$ cat src/rtl/mem_port_arbiter.sv
// Arbiter sharing one fixed-latency single-port memory between the fetch (IF)
// and memory-access (MA) ports, with MA priority bounded by a starvation count.
`timescale 1ns/1ps

module mem_port_arbiter #(
  parameter int ADDR_W     = 32,
  parameter int DATA_W     = 32,
  parameter int MEM_LAT    = 2,
  parameter int STARVE_MAX = 4
) (
  input  logic              clk,
  input  logic              reset,
  input  logic              if_req,
  input  logic [ADDR_W-1:0] if_addr,
  output logic [DATA_W-1:0] if_rdata,
  output logic              if_valid,
  output logic              if_stall,
  input  logic              ma_req,
  input  logic              ma_we,
  input  logic [ADDR_W-1:0] ma_addr,
  input  logic [DATA_W-1:0] ma_wdata,
  output logic [DATA_W-1:0] ma_rdata,
  output logic              ma_valid,
  output logic              ma_stall,
  output logic              mem_en,
  output logic              mem_we,
  output logic [ADDR_W-1:0] mem_addr,
  output logic [DATA_W-1:0] mem_wdata,
  input  logic [DATA_W-1:0] mem_rdata
);

  typedef enum logic [1:0] {IDLE, ISSUE, WAIT, RESP} state_t;

  localparam logic [3:0] LAT_LOAD   = 4'(MEM_LAT - 1);
  localparam logic [3:0] STARVE_LIM = 4'(STARVE_MAX);

  state_t            state_q, state_d;
  logic [3:0]        cnt_q;
  logic [3:0]        starve_q;
  logic              grant_ma_q;
  logic              lat_we_q;
  logic [ADDR_W-1:0] lat_addr_q;
  logic [DATA_W-1:0] lat_wdata_q;
  logic [DATA_W-1:0] if_rdata_q;
  logic [DATA_W-1:0] ma_rdata_q;
  logic              any_req;
  logic              ma_wins;

  assign any_req = if_req | ma_req;
  // MA holds the older instruction, so it wins unless IF has waited too long.
  assign ma_wins = ma_req & (~if_req | (starve_q < STARVE_LIM));

  always_comb begin
    // NOTE: state_d gets a default before the case so no path can infer a latch.
    state_d = state_q;
    unique case (state_q)
      IDLE:    if (any_req) state_d = ISSUE;
      ISSUE:   state_d = WAIT;
      WAIT:    if (cnt_q == 4'd0) state_d = RESP;
      RESP:    state_d = IDLE;
      default: state_d = IDLE;
    endcase
  end

  // NOTE: all sequential state uses non-blocking assignments so every register
  // samples pre-edge values regardless of statement order.
  always_ff @(posedge clk) begin
    if (reset) begin
      state_q     <= IDLE;
      cnt_q       <= '0;
      starve_q    <= '0;
      grant_ma_q  <= 1'b0;
      lat_we_q    <= 1'b0;
      lat_addr_q  <= '0;
      lat_wdata_q <= '0;
      if_rdata_q  <= '0;
      ma_rdata_q  <= '0;
    end else begin
      state_q <= state_d;
      case (state_q)
        IDLE: begin
          if (any_req) begin
            grant_ma_q <= ma_wins;
            lat_addr_q <= ma_wins ? ma_addr : if_addr;
            lat_we_q   <= ma_wins & ma_we;
            if (ma_wins) lat_wdata_q <= ma_wdata;
            if (ma_wins && if_req)
              starve_q <= (starve_q == STARVE_LIM) ? starve_q : starve_q + 4'd1;
            else
              starve_q <= '0;
          end
        end
        ISSUE: cnt_q <= LAT_LOAD;
        WAIT: begin
          if (cnt_q == 4'd0) begin
            // Stores leave the read-data registers untouched.
            if (!lat_we_q) begin
              if (grant_ma_q) ma_rdata_q <= mem_rdata;
              else            if_rdata_q <= mem_rdata;
            end
          end else begin
            cnt_q <= cnt_q - 4'd1;
          end
        end
        default: ;
      endcase
    end
  end

  assign mem_en    = (state_q == ISSUE);
  assign mem_we    = mem_en & lat_we_q;
  assign mem_addr  = lat_addr_q;
  assign mem_wdata = lat_wdata_q;

  assign if_valid  = (state_q == RESP) & ~grant_ma_q;
  assign ma_valid  = (state_q == RESP) &  grant_ma_q;
  assign if_rdata  = if_rdata_q;
  assign ma_rdata  = ma_rdata_q;

  assign if_stall  = if_req & ~if_valid;
  assign ma_stall  = ma_req & ~ma_valid;

endmodule
$ cat config.mk
export PLATFORM = ihp-sg13g2
export DESIGN_NAME = mem_port_arbiter
export DESIGN_NICKNAME = d
export VERILOG_FILES = /design/src/rtl/mem_port_arbiter.sv
export SDC_FILE = /design/constraint.sdc
export NUM_CORES = 1
export LEC_CHECK = 0
export BUFFER_PORTS_ARGS = -buffer_cell sg13g2_buf_2
export CAP_MARGIN = 20
export CORE_MARGIN = 20
export CORE_UTILIZATION = 35
export CTS_CLUSTER_SIZE = 4
export DETAILED_ROUTE_END_ITERATION = 10
export GPL_ROUTABILITY_DRIVEN = 0
export PLACE_DENSITY = 0.66
export SLEW_MARGIN = 5
export SYNTH_ARGS = -nofsm -noshare
export SYNTH_HDL_FRONTEND = slang
export SYNTH_SLANG_ARGS = --single-unit
$ cat constraint.sdc
create_clock -name clk -period 1.85 [get_ports clk]
set_input_delay 0 -clock clk [delete_from_list [all_inputs] [get_ports clk]]
set_output_delay 0 -clock clk [all_outputs]
set_load 0.05 [all_outputs]
# Word-level counts from Yosys, hierarchy flattened
# Index checks and enable logic that the tools add are counted.
# op_classes
magnitude_cmp,1
muxes,8
mul,0
n_eq_ne,8
reduce_logical,11
n_addsub,2
shift,0
div,0
n_bitwise,14
# ops
operator,count
32-bit 2-to-1 mux,1
4-bit 2-to-1 mux,3
2-bit != test (second input constant),4
2-bit case mux with 4 select lines,1
4-bit case mux with 2 select lines,1
4-bit AND reduction,2
1-bit bitwise AND,7
2-bit AND reduction,3
3-bit AND reduction,2
1-bit inverter,5
4-bit by 1-bit adder with 4-bit output (second input constant),1
2-bit equality test (second input constant),2
4-bit by 3-bit equality test with 1-bit output (second input constant),1
4-bit logical NOT,1
4-bit by 3-bit < comparator with 1-bit output (second input constant),1
2-bit 2-to-1 mux,2
4-bit by 1-bit subtractor with 4-bit output (second input constant),1
2-bit by 1-bit equality test with 1-bit output (second input constant),1
2-bit logical NOT,1
1-bit bitwise OR,2
2-bit nonzero test,1
1-bit logical AND,1
# totals
inputBits,133
elab_cells,53
latch_bits,0
mem_count,0
regBits,140
out_inout_bits,134
ramBits,0
mem_bits_ro,0

# Logic depth before layout (Yosys ltp)
# Gate-level depths: netlist (run 1).
# depth
ltp_word,6
mapped_depth,8

# Least setup slack after synthesis (run 1)
# OpenSTA, ideal clock, no wires.
# synth_path
path_type,flip-flop to output port
from,register state_q[0]
to,output if_stall
n_path_buf,1
setup_slack_ns,0.563
arrival_time_ns,1.287
t_required_ns,1.850
path_stages_with_launch,5
path_cell_list,dfrbpq_1 buf_1 inv_1 nor3_1 nor2_1
# synth_between
elab_chain_cells,4
# synth_lines
element,line_no,source
start: declaration,37,"state_t state_q, state_d;"
start signal: assignment,79,state_q <= state_d;
2-bit equality test,115,assign if_valid = (state_q == RESP) & ~grant_ma_q;
1-bit bitwise AND,115,
via if_valid,16,"output logic if_valid,"
1-bit inverter,120,assign if_stall = if_req & ~if_valid;
1-bit bitwise AND,120,
end: declaration,17,"output logic if_stall,"
# The timed path passes the listed nets, and every way through them passes these cells.

# Worst setup path after layout (run 1)
# layout_path
from,register starve_q[2]
to,register lat_addr_q[5] (netlist: mem_addr[5])
# layout_between
elab_chain_cells,4
# layout_lines
element,line_no,source
start: declaration,39,logic [3:0] starve_q;
start signal: assignment,88,starve_q <= (starve_q == STARVE_LIM) ? starve_q : starve_q + 4'd1;
4-bit by 3-bit < comparator with 1-bit output,51,assign ma_wins = ma_req & (~if_req | (starve_q < STARVE_LIM));
1-bit bitwise OR,51,
1-bit bitwise AND,51,
32-bit 2-to-1 mux,84,lat_addr_q <= ma_wins ? ma_addr : if_addr;
end signal: assignment,84,
end: declaration,42,logic [ADDR_W-1:0] lat_addr_q;
# No other way between the ends.
# A chain may end at the register's enable or synchronous reset.

==> results of run 1 <==
## power groups by stage
stage / clock network, mW / logic, mW / registers (mW)
2_1_floorplan: 0 / 0.389 / 4.68
3_3_place_gp: 0 / 1.02 / 4.41
3_5_place_dp: 0 / 1.02 / 4.42
4_1_cts: 3.71 / 1.26 / 4.39
6_report: 3.66 / 1.28 / 4.39
5_1_grt: 3.85 / 1.37 / 4.40
## timing repair
action | CTS | global route
hold endpoints to repair | 133 | 0
setup endpoints to repair | 0 | 10
hold buffers | 139 | 0
setup buffers | 0 | 1
## cells by family (layout without fill, tap and decap cells)
group / count (synthesis) / in the layout / share of synthesized area [%]
other cells: 1 / 139 / 0.0619
simple gates: 272 / 272 / 18.8
compound gates: 174 / 174 / 16.5
flops: 139 / 139 / 58.1
buf+inv: 98 / 588 / 6.62
## per-layer routing
metal | part of all wire (%) | up-vias
Metal1 | - | 3499
Metal2 | 50 | 3013
Metal3 | 49 | 67
Metal4 | 0.70 | 0
Metal5 | 0 | -
## sequential cells by signal, indices dropped and copies added, names as in the netlist
register    count
lat_we_q        1
starve_q        3
mem_addr       32
state_q         2
cnt_q           4
ma_rdata       32
mem_wdata      32
grant_ma_q      1
if_rdata       32
## worst reg2reg max path, delay by kind of cell, from the launching register on
family	cells	stage delay, ns
buffers and inverters	3	0.77
AND/OR/NAND/NOR	2	0.29
AO/OA/AOI/OAI	2	0.26
flip-flops	1	0.19
## metrics by stage
stage	instance area (um2)	utilization, %	power, mW
global route	19100	58.8	9.63
CTS	19100	58.8	9.36
floorplan	12700	-	5.07
finish	19100	58.8	9.33
global placement	15200	47.0	5.43
detailed placement	15200	47.0	5.44
## placed cells by master, fill, tap and decap left out, types with 2 or more instances in the layout
master and count:
sg13g2_a21oi_2 30, sg13g2_nor2_1 12, sg13g2_dlygate4sd3_1 139, sg13g2_o21ai_1 3, sg13g2_tiehi 139, sg13g2_nand2_1 199, sg13g2_nor4_1 2, sg13g2_buf_1 72
sg13g2_a221oi_1 34, sg13g2_nand3_1 3, sg13g2_nor3_1 5, sg13g2_a22oi_1 3, sg13g2_nand4_1 2, sg13g2_buf_8 33, sg13g2_a21oi_1 104, sg13g2_dfrbpq_1 139
sg13g2_buf_4 3, sg13g2_inv_1 49, sg13g2_buf_2 276, sg13g2_and2_1 4, sg13g2_nand2_2 30, sg13g2_or4_1 2, sg13g2_nor2b_1 3, sg13g2_and3_1 4
sg13g2_buf_16 16
## path summary, 6_finish.rpt
check,from,to,slack (ns),cells after the start
hold reg to reg,mem_wdata[26]$_SDFFE_PP0P_,mem_wdata[26]$_SDFFE_PP0P_,0.30,2
setup reg to reg,starve_q[2]$_SDFFE_PP0P_,mem_addr[5]$_SDFFE_PP0P_,0.22,7
setup / recovery,starve_q[2]$_SDFFE_PP0P_,mem_addr[5]$_SDFFE_PP0P_,0.22,7
hold / removal,ma_wdata[15],mem_wdata[15]$_SDFFE_PP0P_,0.18,4
## layout make-up
class,instances,area share (%)
flip-flops and latches,139,35.7
repair buffers,490,28.0
multi-input cells,446,21.7
clock buffers,49,7.89
tie cells,139,5.29
inverters,38,1.09
clock inverters,11,0.314
==> impl_metrics.yaml, run 1 <==
drt:
  post_drt_via_cell_ratio: 5.01
  metal4WireLength_um: 231
  drt_pre_antenna_iters: 4
  dr_wl_metal3_um: 16200
  wl_metal2_um: 16600
  route.vias.total: 6579
  ant_nets: 0
  drc: 0
  drt-total-wl_um: 33000
  drt_iter0_drc: 317
  post_drt_wl_per_cell_um: 25.1
logic_synthesis:
  netlist_top_cells_area: "sg13g2_dfrbpq_1 (58%), sg13g2_nand2_1 (12%), sg13g2_a21oi_1 (8.0%)"
  yosys_reg_bits: 139
  synthMostInstantiatedCell: "sg13g2_nand2_1"
  synthFlopType: "sg13g2_dfrbpq_1"
  synthesis.yosys.warnings: 1
  synth-seq-area-share_pct: 58.1
  synthCells: 684
  netlist-cell-type-count: 30
  yosys.area.top_type_share_pct: 58.1
  post_synthesis_cell_type_with_the_largest_combined_area: "sg13g2_dfrbpq_1"
  synthTopCellsByCount: "sg13g2_nand2_1 (199), sg13g2_dfrbpq_1 (139), sg13g2_a21oi_1 (104)"
  syn-cell-area_um2: 11700
  syn-mean-instance-area_um2: 17.1
sta:
  timing.slew.headroom_pct: 84.9
  final_clock_period_utilization_by_the_worst_path_pct: 87.9
  period_minus_slack_ns: 1.63
  drv_slew: 0
  report.final.hold_viol_count: 0
  grt_setup_unrepaired: "false"
  setup_slack_ns: 0.224
  final-setup-viol-count: 0
  max_freq_mhz: 615
  finClkSkew_ns: 0.00663
  timing_worst_slew_pin_value_ns: 0.378
  setup-tns-final_ns: 0
  drv_fanout: 1
  hold_ws_ns: 0.182
critical_path:
  cpLargestDelayFamily: "buffers and inverters"
  worst_ep_required_time_ns: 2.10
  startpoint_type: "flop"
  cp_max_fo: 8
  signal_arrival_time_at_the_worst_endpoint_ns: 1.87
  worst_path_largest_cell_delay_ns: 0.40
  critPathCaptureType: "flop"
  worst_path_most_repeated_cell: "sg13g2_buf_1"
  worst_path_max_delay_cell: "sg13g2_dlygate4sd3_1"
  critPathBufInv: 3
  crit_path_cell_trace: "nand2_1 > and2_1 > buf_1 > buf_1 > a21oi_1 > a221oi_1 > dlygate4sd3_1"
  timing.setup.critical_path_class: "reg2reg"
clock_tree:
  clk_latency_ns: 0.37
  tritoncts: "built"
  clockRootBuffer: "sg13g2_buf_8"
  ctsLongestPathBuffers: 3
  number_of_sinks_on_the_clock_net: 139
  cts.reportedPaths.clkPinSlew_ns: 0.03
  ctsHtreeMaxLevel: 5
  post_cts_resize_count: 0
  inserted_clock_buffers: 49
floorplanning:
  floorplan.rows: 47
  floorplan.tapcells: 0
  top_level_ports: 267
  floorplan.die.height_um: 223
  design.die.area_um2: 49700
  floorplan.die.width_um: 223
  core_region_area_um2: 32400
  start_util_pct: 36.2
global_routing:
  globalRoutemetal3Util_pct: 15.1
  antenna_found_initial: 0
  first_global_vias: 7162
  grt_start_max_net_pins: 17
  metal2_usage_pct: 19.8
  overflow: 0
  global_route.usage.metal4_pct: 0
  grt_max_usage_layer: "Metal2"
  grtUsageTotal_pct: 8.62
  first_pass_grt_wire_length_um: 48900
finish:
  filler_cell_count: 1650
  antennaDiodeCount: 0
  combined_area_of_the_multi_input_logic_cells_um2: 4130
  area.sequential_um2: 6810
  fin_cells: 1312
  drive_above_1_share_pct: 29.8
  area_delta_synth_final_pct: 62.6
  num-nets-final: 1436
flow_run:
  max_cap_violations: 0
hold_path:
  path_class_of_the_lowest_slack_min_delay_path: "in2reg"
place:
  place_inst: 1112
  detailedPlace.worstSlack_ns: 0.442
  number_of_port_buffers: 266
  detailed_place_hpwl_um: 24600
pwr:
  power.switching_mw: 1.90
  peakVddDrop_uv: 9320
  internal_power_mw: 7.43
  p_seq_share_pct: 47.0
  powerDensity_nw_per_um2: 489
  power.leakage_nw: 999
  swShare_pct: 20.3
  combinationalPowerShare_pct: 13.7
  share_clk_of_total_power_pct: 39.2
run_status:
  run_status: "complete, but fails checks"
  violations_in_the_final_reports: "fanout limit"
(Power assumes the default switching activity.)
==> run 2, diff against run 1 <==
--- a/config.mk
+++ b/config.mk
@@ -12,6 +12,7 @@
 export CTS_CLUSTER_SIZE = 4
 export DETAILED_ROUTE_END_ITERATION = 10
 export GPL_ROUTABILITY_DRIVEN = 0
+export GPL_TIMING_DRIVEN = 0
 export PLACE_DENSITY = 0.66
 export SLEW_MARGIN = 5
 export SYNTH_ARGS = -nofsm -noshare
==> impl_metrics.yaml, run 2 (synthesis gave the netlist of run 1 again) <==
global_routing:
  first_global_vias: 7200
  grt_start_max_net_pins: 17
  first_pass_grt_wire_length_um: 52700
  grtUsageTotal_pct: 9.43
  overflow: 0
  antenna_found_initial: 0
drt:
  drt_iter0_drc: 352
  ant_nets: 0
  drc: 0
  post_drt_via_cell_ratio: 5.15
  drt-total-wl_um: 36300
  route.vias.total: 6840
  drt_pre_antenna_iters: 5
  post_drt_wl_per_cell_um: 27.4
pwr:
  power.switching_mw: 1.99
  powerDensity_nw_per_um2: 491
  internal_power_mw: 7.44
  swShare_pct: 21.1
  power.leakage_nw: 987
  p_seq_share_pct: 46.5
  peakVddDrop_uv: 9400
  power.total_mw: 9.43
  share_clk_of_total_power_pct: 39.4
  combinationalPowerShare_pct: 14.2
critical_path:
  critPathCaptureType: "flop"
  timing.setup.critical_path_class: "reg2reg"
  worst_ep_required_time_ns: 2.10
  cp_max_fo: 8
  reg2reg_depth: 10
  signal_arrival_time_at_the_worst_endpoint_ns: 1.99
  r2r_start: "state_q[1]$_SDFFE_PP0P_"
  startpoint_type: "flop"
  r2r_setup_slack_ns: 0.11
  rr_endpoint: "mem_addr[17]$_SDFFE_PP0P_"
finish:
  area.sequential_um2: 6810
  finish.instance_area_um2: 19200
  area_delta_synth_final_pct: 63.9
  num-nets-final: 1451
  antennaDiodeCount: 0
  mostFrequentLayoutCell: "sg13g2_buf_2"
  drive_above_1_share_pct: 30.2
  layout_common_cells: "sg13g2_buf_2 (281), sg13g2_nand2_1 (199), sg13g2_dfrbpq_1 (139), sg13g2_tiehi (139), sg13g2_dlygate4sd3_1 (133)"
  filler_cell_count: 1673
  combined_area_of_the_multi_input_logic_cells_um2: 4140
sta:
  report.final.hold_viol_count: 0
  timing.slew.headroom_pct: 81.6
  final-setup-viol-count: 0
  grt_setup_unrepaired: "false"
  final_clock_period_utilization_by_the_worst_path_pct: 94.3
  max_freq_mhz: 573
  drv_slew: 0
  period_minus_slack_ns: 1.74
  drv_fanout: 1
  setup-tns-final_ns: 0
  finClkSkew_ns: 0.00900
  timing_worst_slew_pin_value_ns: 0.462
clock_tree:
  ctsHtreeMaxLevel: 5
  inserted_clock_buffers: 49
  clk_latency_ns: 0.37
  ctsLongestPathBuffers: 3
  cts.reportedPaths.clkPinSlew_ns: 0.03
  clockRootBuffer: "sg13g2_buf_8"
  tritoncts: "built"
  number_of_sinks_on_the_clock_net: 139
place:
  number_of_port_buffers: 264
  detailed_place_hpwl_um: 26000
  placed_area_um2: 15500
run_status:
  violations_in_the_final_reports: "fanout limit"
  run_status: "complete, but fails checks"
hold_path:
  hold_path_end: "cnt_q[3]$_SDFFE_PP0P_"
  hold-path-cell-count: 4
  path_class_of_the_lowest_slack_min_delay_path: "in2reg"
  min-delay-start: "reset"
floorplanning:
  floorplan.rows: 47
  floorplan.die.width_um: 223
  design.die.area_um2: 49700
  floorplan.die.height_um: 223
  top_level_ports: 267
  floorplan.tapcells: 0
  start_util_pct: 36.2
  core_region_area_um2: 32400
flow_run:
  max_cap_violations: 0
## run 2: critical path: stages, from the launching register on
cell and delay (ns):
sg13g2_dfrbpq_1 0.17, sg13g2_buf_4 0.09, sg13g2_buf_2 0.12, sg13g2_nor2_2 0.08, sg13g2_o21ai_1 0.05, sg13g2_buf_2 0.14, sg13g2_buf_1 0.11, sg13g2_buf_2 0.14
sg13g2_a21oi_1 0.08, sg13g2_a221oi_1 0.20, sg13g2_dlygate4sd3_1 0.43
## run 2: worst max-delay path by stage
stage | cells past startpoint | end | from
after CTS | 10 | mem_addr[22]$_SDFFE_PP0P_ | state_q[1]$_SDFFE_PP0P_
after floorplan | 4 | if_stall | state_q[0]$_SDFFE_PP0P_
after global placement | 7 | if_rdata[5]$_SDFFE_PP0P_ | cnt_q[0]$_SDFFE_PP0P_
after global routing | 10 | mem_addr[22]$_SDFFE_PP0P_ | state_q[1]$_SDFFE_PP0P_
after detailed placement | 8 | if_rdata[19]$_SDFFE_PP0P_ | cnt_q[0]$_SDFFE_PP0P_
final | 10 | mem_addr[17]$_SDFFE_PP0P_ | state_q[1]$_SDFFE_PP0P_
## run 2: layout make-up
| cell class | instances | area share, % |
|---|---|---|
| Clock buffer | 49 | 7.83 |
| Timing Repair Buffer | 445 | 25.6 |
| Multi-Input combinational cell | 446 | 21.5 |
| Buffer | 60 | 2.97 |
| Clock inverter | 11 | 0.312 |
| Sequential cell | 139 | 35.4 |
| Inverter | 38 | 1.08 |
| Tie cell | 139 | 5.25 |
## run 2: power groups by stage
stage          sequential (mW)  clock, mW  combinational [mW]
6_report                  4.38       3.71                1.33
2_1_floorplan             4.68          0               0.389
4_1_cts                   4.37       3.75                1.30
3_5_place_dp              4.41          0                1.08
5_1_grt                   4.39       3.92                1.42
3_3_place_gp              4.40          0                1.03
## run 2: per-stage QoR
stage / utilization [%] / cells / hold WS [ns] / worst slack (ns)
3_5_place_dp: 47.7 / 1134 / 0.175 / 0.125
2_1_floorplan: - / 822 / 0.0992 / 0.563
6_report: 59.3 / 1327 / 0.00450 / 0.106
3_3_place_gp: 46.7 / 1086 / 0.169 / 0.404
4_1_cts: 59.3 / 1327 / 0.0101 / 0.0271
5_1_grt: 59.3 / 1327 / 0.0406 / 0.0118
## run 2: repair_timing
action / 4_1_cts / 5_1_grt
gates resized for setup: 0 / 4
setup endpoints to repair: 0 / 22
setup buffers: 0 / 0
hold endpoints to repair: 133 / 0
hold buffers: 133 / 0
## run 2: layer usage
metal	part of all wire [%]	wire length, um	track usage (%)
Metal2	50	18300	22.6
Metal3	47	17100	15.6
Metal4	2.8	1010	0.232
Metal5	0	0	0
==> run 3, diff against run 2 <==
--- a/config.mk
+++ b/config.mk
@@ -5,6 +5,7 @@
 export SDC_FILE = /design/constraint.sdc
 export NUM_CORES = 1
 export LEC_CHECK = 0
+export ABC_AREA = 1
 export BUFFER_PORTS_ARGS = -buffer_cell sg13g2_buf_2
 export CAP_MARGIN = 20
 export CORE_MARGIN = 20
@@ -13,7 +14,7 @@
 export DETAILED_ROUTE_END_ITERATION = 10
 export GPL_ROUTABILITY_DRIVEN = 0
 export GPL_TIMING_DRIVEN = 0
-export PLACE_DENSITY = 0.66
+export PLACE_DENSITY = 0.65
 export SLEW_MARGIN = 5
 export SYNTH_ARGS = -nofsm -noshare
 export SYNTH_HDL_FRONTEND = slang
==> impl_metrics.yaml, run 3 <==
run_status:
  run_status: "complete, but fails checks"
  violations_in_the_final_reports: "fanout limit"
sta:
  setup-tns-final_ns: 0
  setup_slack_ns: 0.156
  report.final.hold_viol_count: 0
  hold_ws_ns: 0.0969
  drv_slew: 0
  finClkSkew_ns: 0.00625
  max_freq_mhz: 590
  final_clock_period_utilization_by_the_worst_path_pct: 91.6
  final-setup-viol-count: 0
  grt_setup_unrepaired: "false"
  period_minus_slack_ns: 1.69
  timing_worst_slew_pin_value_ns: 0.256
  drv_fanout: 1
  timing.slew.headroom_pct: 89.8
finish:
  finish.instance_area_um2: 19900
  fin_cells: 1426
  antennaDiodeCount: 0
  mostFrequentLayoutCell: "sg13g2_buf_2"
  num-nets-final: 1550
  filler_cell_count: 1792
  combined_area_of_the_multi_input_logic_cells_um2: 4530
  finish.utilization_pct: 58.4
  area_delta_synth_final_pct: 61.0
  drive_above_1_share_pct: 27.5
  layout_common_cells: "sg13g2_buf_2 (287), sg13g2_dfrbpq_1 (139), sg13g2_tiehi (139)"
  area.sequential_um2: 6810
floorplanning:
  core_region_area_um2: 34100
  floorplan.die.height_um: 228
  floorplan.tapcells: 0
  start_util_pct: 36.3
  floorplan.rows: 48
  top_level_ports: 267
  design.die.area_um2: 51900
  floorplan.die.width_um: 228
pwr:
  power.leakage_nw: 1060
  power.total_mw: 9.87
  powerDensity_nw_per_um2: 496
  peakVddDrop_uv: 8310
logic_synthesis:
  synthTopCellsByCount: "sg13g2_dfrbpq_1 (139), sg13g2_nand2_1 (106), sg13g2_a21oi_1 (104)"
  synth-seq-area-share_pct: 55.1
  yosys.area.top_type_share_pct: 55.1
  synthCells: 776
  yosys_reg_bits: 139
  syn-mean-instance-area_um2: 15.9
  netlist_top_cells_area: "sg13g2_dfrbpq_1 (55%), sg13g2_a21oi_1 (7.6%), sg13g2_nand2_1 (6.2%)"
  synthesis.yosys.warnings: 1
  post_synthesis_cell_type_with_the_largest_combined_area: "sg13g2_dfrbpq_1"
  syn-cell-area_um2: 12400
  netlist-cell-type-count: 24
  synthFlopType: "sg13g2_dfrbpq_1"
  synthMostInstantiatedCell: "sg13g2_dfrbpq_1"
critical_path:
  worst_path_largest_cell_delay_ns: 0.39
  critPathBufInv: 6
  signal_arrival_time_at_the_worst_endpoint_ns: 1.94
  crit_path_cell_trace: "nor2_2 > o21ai_1 > buf_2 > buf_2 > inv_4 > buf_2 > buf_1 > o21ai_1 > a21oi_1 > dlygate4sd3_1"
  cpLargestDelayFamily: "buffers and inverters"
  startpoint_type: "flop"
  worst_path_max_delay_cell: "sg13g2_dlygate4sd3_1"
  critPathCaptureType: "flop"
  worst_ep_required_time_ns: 2.10
  cp_max_fo: 8
  timing.setup.critical_path_class: "reg2reg"
  worst_path_most_repeated_cell: "sg13g2_buf_2"
flow_run:
  max_cap_violations: 0
drt:
  drt_iter0_drc: 365
  dr.max_layer_used: "Metal5"
  post_drt_via_cell_ratio: 5.06
  route.vias.total: 7221
  drt_pre_antenna_iters: 4
  wl_metal2_um: 18700
  ant_nets: 0
  dr_wl_metal3_um: 16700
  metal4WireLength_um: 1340
  post_drt_wl_per_cell_um: 25.8
  drt-total-wl_um: 36800
  drc: 0
clock_tree:
  post_cts.repair.setup_buffers: 0
  ctsHtreeMaxLevel: 5
  number_of_sinks_on_the_clock_net: 139
  ctsLongestPathBuffers: 3
  inserted_clock_buffers: 49
  tritoncts: "built"
  cts.reportedPaths.clkPinSlew_ns: 0.03
  clk_latency_ns: 0.37
  clockRootBuffer: "sg13g2_buf_8"
global_routing:
  first_pass_grt_wire_length_um: 54600
  overflow: 0
  grt_start_max_net_pins: 17
  antenna_found_initial: 0
  first_global_vias: 7635
  grtUsageTotal_pct: 9.27
place:
  detailed_place_hpwl_um: 27000
  detailedPlace.worstSlack_ns: 0.326
  place_inst: 1234
  placed_area_um2: 16200
  number_of_port_buffers: 265
hold_path:
  path_class_of_the_lowest_slack_min_delay_path: "in2reg"
## run 3: final cells by class
| type | count | share of cell area (%) |
|---|---|---|
| clock inverter | 11 | 0.301 |
| inverter | 77 | 2.16 |
| buffer | 56 | 2.92 |
| tie | 139 | 5.07 |
| sequential | 139 | 34.2 |
| clock buffer | 49 | 7.56 |
| timing repair buffer | 452 | 25.0 |
| multi-input combinational | 503 | 22.8 |
## run 3: final timing paths
path / slack (ns) / from / to / depth (start not counted)
setup reg to reg: 0.16 / state_q[1]$_SDFFE_PP0P_ / mem_addr[25]$_SDFFE_PP0P_ / 10
hold reg to reg: 0.28 / mem_wdata[15]$_SDFFE_PP0P_ / mem_wdata[15]$_SDFFE_PP0P_ / 2
hold / removal: 0.1 / ma_req / starve_q[2]$_SDFFE_PP0P_ / 6
setup / recovery: 0.16 / state_q[1]$_SDFFE_PP0P_ / mem_addr[25]$_SDFFE_PP0P_ / 10
## run 3: worst reg2reg max path, stage by stage (launching register included)
cell	delay, ns
sg13g2_dfrbpq_1	0.22
sg13g2_nor2_2	0.11
sg13g2_o21ai_1	0.08
sg13g2_buf_2	0.10
sg13g2_buf_2	0.13
sg13g2_inv_4	0.06
sg13g2_buf_2	0.10
sg13g2_buf_1	0.19
sg13g2_o21ai_1	0.11
sg13g2_a21oi_1	0.08
sg13g2_dlygate4sd3_1	0.39
## run 3: per-layer routing
layer | vias to the layer above | track usage [%]
Metal3 | 209 | 14.9
Metal5 | - | 0
Metal2 | 3253 | 22.8
Metal1 | 3757 | -
Metal4 | 2 | 0.187
## run 3: cells by family after synthesis
family	share of synthesized area, %
AOI/OAI and AO/OA	12.6
xor gates and xnor gates	0.117
other	0.0587
DFF	55.1
and+or+nand+nor	24.0
buffers and inverters	8.18
## run 3: power by group
group	total, mW	internal (mW)	switching [mW]
sequential	4.50	4.41	0.0912
clock	3.71	2.58	1.13
combinational	1.66	0.671	0.987
total	9.87	7.66	2.21
## run 3: what timing repair did
action                     CTS  global route
hold buffers               132             0
hold endpoints to repair   136             0
setup endpoints to repair    0            17
resized for setup            0             7
